$ cat config.mk
export PLATFORM = asap7
export DESIGN_NAME = parity_fifo32
export DESIGN_NICKNAME = d
export VERILOG_FILES = /design/src/rtl/parity_pkg.sv /design/src/rtl/par_gen_odd32.sv /design/src/rtl/parity_fifo32.sv
export SDC_FILE = /design/constraint.sdc
export NUM_CORES = 1
export LEC_CHECK = 0
export BUFFER_PORTS_ARGS = -buffer_cell BUFx2_ASAP7_75t_R
export CORE_AREA = 2 2 21.3 21.5
export CORNER = TC
export DETAILED_ROUTE_END_ITERATION = 6
export DIE_AREA = 0 0 23.3 23.5
export GPL_ROUTABILITY_DRIVEN = 0
export PLACE_DENSITY = 0.81
export REMOVE_ABC_BUFFERS = 1
export SLEW_MARGIN = 20
export SYNTH_ARGS = -nofsm -noshare
export SYNTH_HDL_FRONTEND = slang
export SYNTH_HIERARCHICAL = 1
export SYNTH_MINIMUM_KEEP_SIZE = 0
export SYNTH_SLANG_ARGS = --single-unit
$ cat constraint.sdc
# times in ps, capacitances in fF
create_clock -name clk -period 530 [get_ports clk]
set_clock_uncertainty 20 [all_clocks]
set_input_delay 26.5 -clock clk [delete_from_list [all_inputs] [get_ports clk]]
set_output_delay 26.5 -clock clk [all_outputs]
set_load 0.5 [all_outputs]
$ cat src/rtl/parity_pkg.sv
// Shared types and parity helper for the parity-protected 32-bit FIFO.
package parity_pkg;

  localparam int WORD_W = 32;

  typedef struct packed {
    logic              par;
    logic [WORD_W-1:0] data;
  } par_word_t;

  // Odd parity: data plus the returned bit always holds an odd number of ones.
  function automatic logic odd_par(input logic [WORD_W-1:0] word);
    return ~^word;
  endfunction

endpackage

$ cat src/rtl/par_gen_odd32.sv
// Combinational odd-parity generator; used at the write port and as the read-side checker.
module par_gen_odd32
  import parity_pkg::*;
(
  input  logic [WORD_W-1:0] data_i,
  output logic              par_o
);

  assign par_o = odd_par(data_i);

endmodule

$ cat src/rtl/parity_fifo32.sv
// Parity-protected first-word-fall-through FIFO with sticky/saturating error accounting.
// Define PARITY_FIFO32_ERR_INJECT_EN to add the err_inject port (stored parity inversion on push).
module parity_fifo32
  import parity_pkg::*;
#(
  parameter  int DEPTH  = 8,
  parameter  int ECNT_W = 8,
  localparam int AW     = $clog2(DEPTH)
) (
  input  logic              clk,
  input  logic              rst_n,
  input  logic              wr_valid,
  input  logic [WORD_W-1:0] wr_data,
  output logic              wr_ready,
`ifdef PARITY_FIFO32_ERR_INJECT_EN
  input  logic              err_inject,
`endif
  output logic              rd_valid,
  output logic [WORD_W-1:0] rd_data,
  output logic              rd_parity,
  input  logic              rd_ready,
  output logic              rd_perr,
  output logic              err_sticky,
  output logic [ECNT_W-1:0] err_cnt,
  input  logic              err_clr,
  output logic [AW:0]       count
);

  localparam logic [AW:0] FULL_CNT = (AW+1)'(DEPTH);

  par_word_t         mem_q [DEPTH];
  logic [AW-1:0]     wr_ptr_q, wr_ptr_d;
  logic [AW-1:0]     rd_ptr_q, rd_ptr_d;
  logic [AW:0]       count_q, count_d;
  logic              err_sticky_q, err_sticky_d;
  logic [ECNT_W-1:0] err_cnt_q, err_cnt_d;

  logic      push_s, pop_s;
  logic      wr_par_s, chk_par_s;
  par_word_t wr_entry_s, head_s;

  assign wr_ready = (count_q != FULL_CNT);
  assign rd_valid = (count_q != '0);
  assign push_s   = wr_valid & wr_ready;
  assign pop_s    = rd_valid & rd_ready;

  par_gen_odd32 u_wr_gen (
    .data_i (wr_data),
    .par_o  (wr_par_s)
  );

`ifdef PARITY_FIFO32_ERR_INJECT_EN
  assign wr_entry_s.par = wr_par_s ^ err_inject;
`else
  assign wr_entry_s.par = wr_par_s;
`endif
  assign wr_entry_s.data = wr_data;

  assign head_s = mem_q[rd_ptr_q];

  // The same generator recomputes parity of the head word; a mismatch is an even ones-count.
  par_gen_odd32 u_rd_chk (
    .data_i (head_s.data),
    .par_o  (chk_par_s)
  );

  assign rd_data   = rd_valid ? head_s.data : '0;
  assign rd_parity = rd_valid ? head_s.par  : 1'b0;
  assign rd_perr   = rd_valid & (head_s.par != chk_par_s);

  assign err_sticky = err_sticky_q;
  assign err_cnt    = err_cnt_q;
  assign count      = count_q;

  // Storage array is intentionally left unreset.
  always_ff @(posedge clk) begin
    if (push_s) begin
      mem_q[wr_ptr_q] <= wr_entry_s;
    end
  end

  // Next-state for pointers, occupancy and error accounting.
  always_comb begin
    wr_ptr_d     = wr_ptr_q;
    rd_ptr_d     = rd_ptr_q;
    count_d      = count_q;
    err_sticky_d = err_sticky_q;
    err_cnt_d    = err_cnt_q;

    if (push_s) begin
      wr_ptr_d = wr_ptr_q + 1'b1;
    end else begin
      wr_ptr_d = wr_ptr_q;
    end

    if (pop_s) begin
      rd_ptr_d = rd_ptr_q + 1'b1;
    end else begin
      rd_ptr_d = rd_ptr_q;
    end

    case ({push_s, pop_s})
      2'b10:   count_d = count_q + 1'b1;
      2'b01:   count_d = count_q - 1'b1;
      default: count_d = count_q;
    endcase

    // Clear wins over an error event in the same cycle.
    if (err_clr) begin
      err_sticky_d = 1'b0;
      err_cnt_d    = '0;
    end else if (pop_s && rd_perr) begin
      err_sticky_d = 1'b1;
      if (err_cnt_q != '1) begin
        err_cnt_d = err_cnt_q + 1'b1;
      end else begin
        err_cnt_d = err_cnt_q;
      end
    end else begin
      err_sticky_d = err_sticky_q;
      err_cnt_d    = err_cnt_q;
    end
  end

  // State registers.
  always_ff @(posedge clk or negedge rst_n) begin
    if (!rst_n) begin
      wr_ptr_q     <= '0;
      rd_ptr_q     <= '0;
      count_q      <= '0;
      err_sticky_q <= 1'b0;
      err_cnt_q    <= '0;
    end else begin
      wr_ptr_q     <= wr_ptr_d;
      rd_ptr_q     <= rd_ptr_d;
      count_q      <= count_d;
      err_sticky_q <= err_sticky_d;
      err_cnt_q    <= err_cnt_d;
    end
  end

endmodule
==> results.cfg, run 1 <==
[cts]
clk_pin_slew_worst_paths_ps = 16
cts_buffers = 35
root_buffer = BUFx4
clkLatencyLatePin_ps = 95
clk_path_buf_depth = 3
cts_tree = built
clock_sinks = 283
htreeDepth = 2

[cells_and_area]
syn2layout_area_growth_pct = 16.8
fin_cells = 2003
nets = 1874
multiInputGateArea_sq_um = 104
drive_gt1_share_pct = 33.0
final-seq-area_sq_um = 84.2
fillers = 1777
diodes = 0

[route]
wl_per_cell_um = 2.15
vias_per_cell = 7.11
antenna_left = 0
wl_um = 4320
vias = 14200
drc = 0
drt_iter0_markers = 209
dr.pass1.iters = 4

[worst_setup_path]
cp-start-kind = flip-flop
crit_type = reg2out
regToRegSetupSlack_ps = -26
r2r_cells = 17
r2r-end = err_cnt[4]
cp_max_fo = 19
rr_startpoint = rd_ptr_q[1]
required_ps = 484
worstPathArrival_ps = 567
cp-end-kind = primary output

[yosys]
yosysMostFrequentCell = AO21x1
synth_top_area_share_pct = 38.1
ys_seq_area_share_pct = 41.7
yosysTopAreaCell = DFFHQNx1
synth-async-reset-ratio_pct = 6.71
synthTopCellsByArea = DFFHQNx1 (38%), AO21x1 (13%), NOR2x1 (12%)
avgSynthCellArea_sq_um = 0.128
syn_inst = 1574
synth_seq_cells = 283
synthFlopType = DFFHQNx1
yosys-top-cells-count = AO21x1 (297), NOR2x1 (268), DFFHQNx1 (264), INVx1 (122), OA211x2 (106)
synth.distinct_cells = 31
syn_area_sq_um = 202
yosys_warnings = 34

[timing]
fin_crit_sh_pct = 116
max_slew_margin_pct = 47.7
rsz0062_at_grt = true
hold_violations = 0
fmax_mhz = 1630
setup_viol_count_final = 4
period_needed_ps = 613
drv_slew = 0
layout_setup_ws_ps = -83.3
tightestPinTransition_ps = 167

[placed_design]
dp_hpwl_um = 2430
dp.cells = 1757
port_buffers = 85

[grt]
grt_overflow = 0
grt_use_total_pct = 9.18
grt_pass1_wl_um = 6650
grt_pass1_vias = 13100
grt_max_degree = 68

[floorplan]
dieWidth_um = 23.3
rows = 71
die_h_um = 23.5
io_pins = 86
die_area_sq_um = 548
core_area_sq_um = 369
initial_core_util_pct = 54.8

[min_path]
worstHoldPathCells = 5
holdPathEnd = mem_q[1][18]
hold_class = in2reg
hold_start = wr_data[18]

[run]
drv_cap = 0

[run_status]
violations = negative setup slack
status = complete, but fails checks
how the worst max path moves through the flow:
stage	start	endpoint	slack, ps	depth (start not counted)
after floorplan	rd_ptr_q[1]	err_cnt[7]	-932	12
after global placement	rd_ptr_q[1]	rd_perr	2	14
after detailed placement	rd_ptr_q[1]	rd_perr	-0.04	13
after CTS	rd_ptr_q[1]	rd_perr	-78	16
after global routing	rd_ptr_q[1]	rd_perr	-104	15
final	rd_ptr_q[1]	rd_perr	-83	15
per-stage QoR:
| stage | area, sq um | hold WS [ps] | util (%) | setup slack [ps] | setup TNS [ps] |
|---|---|---|---|---|---|
| 2_1_floorplan | 194 | -14.7 | - | -932 | -31596 |
| 3_3_place_gp | 210 | 21.4 | 57.0 | 2.12 | 0 |
| 3_5_place_dp | 210 | 21.9 | 57.0 | -0.0354 | -0.0354 |
| 4_1_cts | 234 | 0.709 | 63.5 | -78.2 | -119 |
| 5_1_grt | 236 | 0.599 | 63.9 | -104 | -270 |
| 6_report | 236 | 1.76 | 63.9 | -83.3 | -147 |
kinds of logic after synthesis:
group	synth area share, %
other	0.0217
AOI/OAI and AO/OA	23.3
buffers and inverters	6.89
and+or+nand+nor	22.1
xor gates and xnor gates	5.92
DFF	41.7
adders and majority gates	0.101
metal layers:
layer | vias up | GRT usage [%] | wire, um
M7 | - | 0 | 0
M6 | 0 | 0 | 0
M5 | 0 | 1.85 | 106
M4 | 108 | 1.61 | 507
M3 | 912 | 19.5 | 2150
M2 | 7602 | 21.4 | 1550
M1 | 5613 | - | -
state kept, by name, indices dropped and copies added (netlist names):
register	cells
rd_ptr_q	3
mem_q	264
count	4
err_cnt	8
err_sticky	1
wr_ptr_q	3
cell usage in the layout, fill, tap and decap left out, types with 2 or more instances in the layout:
cell type	count
NAND2x2	2
BUFx8	33
BUFx6f	18
NOR2x1	268
NAND2x1	104
TIEHIx1	19
OA21x2	34
AND4x1	4
BUFx3	30
BUFx24	2
OR5x1	4
BUFx16f	3
OR4x1	3
OR2x2	33
OR3x1	41
INVx3	3
XNOR2x1	41
AO21x1	297
XNOR2x2	21
OAI21x1	41
BUFx12f	7
BUFx4	6
INVx1	120
AOI21x1	3
BUFx2	258
BUFx10	5
BUFx4f	15
XOR2x1	8
AND2x2	34
AND3x1	9
DFFASRHQNx1	19
OA211x2	106
DFFHQNx1	264
critical path, stage by stage, from the launching register on:
cell and delay (ps):
DFFASRHQNx1 61, BUFx6f 30, INVx3 19, BUFx12f 26, OA211x2 41, OR3x1 31
OA21x2 23, XNOR2x1 26, XNOR2x2 35, XNOR2x1 25, XNOR2x1 27, XNOR2x1 27
XNOR2x1 34, BUFx3 28, AOI21x1 9, BUFx3 22
timing repair:
item,in CTS,in global routing
endpoints found under the setup margin,7,9
setup buffers,8,1
hold buffers,162,1
endpoints found under the hold margin,292,2
pin swaps,11,10
resized for setup,32,14
cloned,6,6
layout make-up:
cell class / count / share of cell area (%)
Tap cell: 142 / 1.76
Tie cell: 19 / 0.353
Clock buffer: 60 / 3.77
Multi-Input combinational cell: 1057 / 44.0
Sequential cell: 283 / 35.7
Timing Repair Buffer: 317 / 11.9
Clock inverter: 2 / 0.179
Inverter: 123 / 2.31
Power of run 1 is not shown: default switching activity piles up to over one toggle a cycle in this logic, so the estimate is an artifact.
==> inputs of run 2 (changes only) <==
--- a/config.mk
+++ b/config.mk
@@ -6,14 +6,14 @@
 export NUM_CORES = 1
 export LEC_CHECK = 0
 export BUFFER_PORTS_ARGS = -buffer_cell BUFx2_ASAP7_75t_R
-export CORE_AREA = 2 2 21.3 21.5
+export CORE_AREA = 1 1 20.3 20.5
 export CORNER = TC
 export DETAILED_ROUTE_END_ITERATION = 6
-export DIE_AREA = 0 0 23.3 23.5
+export DIE_AREA = 0 0 21.3 21.5
 export GPL_ROUTABILITY_DRIVEN = 0
 export PLACE_DENSITY = 0.81
 export REMOVE_ABC_BUFFERS = 1
-export SLEW_MARGIN = 20
+export SLEW_MARGIN = 40
 export SYNTH_ARGS = -nofsm -noshare
 export SYNTH_HDL_FRONTEND = slang
 export SYNTH_HIERARCHICAL = 1
==> results.cfg, run 2 (synthesis results as in run 1) <==
[cts]
htreeDepth = 2
root_buffer = BUFx4
cts_buffers = 35
cts_tree = built
clk_pin_slew_worst_paths_ps = 16
clk_path_buf_depth = 3
clock_sinks = 283
clkLatencyLatePin_ps = 96

[placed_design]
dp.cells = 1742
dp_hpwl_um = 2280
port_buffers = 85

[grt]
grt_overflow = 0
grt_pass1_vias = 13200
grt_max_degree = 68
grt_use_total_pct = 11.1
grt_pass1_wl_um = 6650

[worst_setup_path]
rr_startpoint = rd_ptr_q[0]
worstPathArrival_ps = 559
critPathMaxStageDelay_ps = 62
crit_type = reg2out
crit_chain = BUFx6f, BUFx10, OA211x2, OR3x1, OA21x2, XNOR2x2, XNOR2x1, XNOR2x1, XNOR2x1, XNOR2x1, XNOR2x1, BUFx3, AOI21x1, BUFx3
path_delay_family = XOR/XNOR gates
cp-start-kind = flip-flop
crit_path_frequent_cell = XNOR2x1
cp-end-kind = primary output
cp-startpoint = rd_ptr_q[0]
cp_max_fo = 50
critPathBufInv = 4
required_ps = 484
crit_slowest_cell = DFFASRHQNx1

[route]
wl_per_cell_um = 2.19
vias = 14400
top_layer = M5
wl_m2_um = 1520
m4WireLength_um = 553
dr.pass1.iters = 4
wl_um = 4390
drt_iter0_markers = 322
drc = 0
antenna_left = 0
wl_m3_um = 2230
vias_per_cell = 7.19

[floorplan]
die_h_um = 21.5
initial_core_util_pct = 54.8
dieWidth_um = 21.3
core_area_sq_um = 369
rows = 71
die_area_sq_um = 458
io_pins = 86

[timing]
hold_violations = 0
rsz0062_at_grt = true
fmax_mhz = 1650
fin_crit_sh_pct = 114
layout_setup_ws_ps = -75.6
max_slew_margin_pct = 44.3
drv_slew = 0
tightestPinTransition_ps = 178
period_needed_ps = 606
setup_viol_count_final = 6

[cells_and_area]
syn2layout_area_growth_pct = 17.7
final-seq-area_sq_um = 84.2
multiInputGateArea_sq_um = 104
fin_cells = 2002
final_cell_mix = AO21x1 (297), NOR2x1 (268), DFFHQNx1 (264)
drive_gt1_share_pct = 33.1
diodes = 0
layout_commonest_cell = AO21x1
nets = 1874
largest-register = mem_q
largest_register_ffs = 264
fillers = 1843

[run_status]
violations = negative setup slack
status = complete, but fails checks

[min_path]
hold_class = in2reg
hold_start = wr_data[12]

[run]
drv_cap = 0
[run 2: changes by cell type in the layout (fill, tap and decap cells not counted), moves of 2 or more]
cell     before  now
BUFx3        30   20
BUFx12f       7   12
BUFx2       258  253
BUFx6f       18   23
BUFx16f       3    7
BUFx8        33   31
[run 2: final cells by class]
class,count,share of cell area [%]
multi-input combinational,1057,43.7
tie,19,0.350
tap,142,1.74
timing repair buffer,317,12.9
clock inverter,2,0.0614
clock buffer,59,3.49
inverter,123,2.31
sequential,283,35.4
[run 2: what timing repair did]
item	4_1_cts	5_1_grt
resized for setup	32	13
hold buffers	157	1
gates cloned	7	11
setup buffers	15	6
endpoints found under the setup margin	9	10
pin swaps	10	19
endpoints found under the hold margin	291	4
[run 2: final timing paths]
path | to | cells after the start | slack (ps)
setup reg to reg | err_cnt[2] | 15 | -5
min in group asynchronous | err_cnt[6] | 7 | 11
hold / removal | mem_q[7][12] | 5 | 3
hold reg to reg | err_cnt[7] | 1 | 43
setup / recovery | rd_perr | 14 | -76
max in group asynchronous | wr_ptr_q[0] | 8 | 410
[run 2: per-layer routing]
metal	vias up	track usage [%]
M6	0	0
M3	902	24.2
M4	98	2.29
M7	-	0
M2	7782	25.4
M1	5608	-
M5	0	1.99
[run 2: through the flow]
stage / setup TNS [ps] / utilization [%] / hold WS, ps / cell area, sq um / setup WS, ps
floorplan: -31596 / - / -14.7 / 194 / -932
global placement: -44.4 / 56.7 / 22.4 / 209 / -8.39
detailed placement: -70.7 / 56.7 / 22.9 / 209 / -12.4
CTS: -67.7 / 63.3 / 0.00271 / 233 / -67.7
global route: -185 / 64.5 / 0.110 / 238 / -91.3
finish: -94.3 / 64.5 / 3.19 / 238 / -75.6
[run 2: worst reg2reg max path: cells and delay by family, from the launching register on]
kind | cells | stage delay, ps
AOI/OAI and AO/OA | 4 | 135
buffers and inverters | 4 | 114
xor gates and xnor gates | 6 | 169
DFF | 1 | 62
and+or+nand+nor | 1 | 30
Power of run 2 is left out for the same reason.
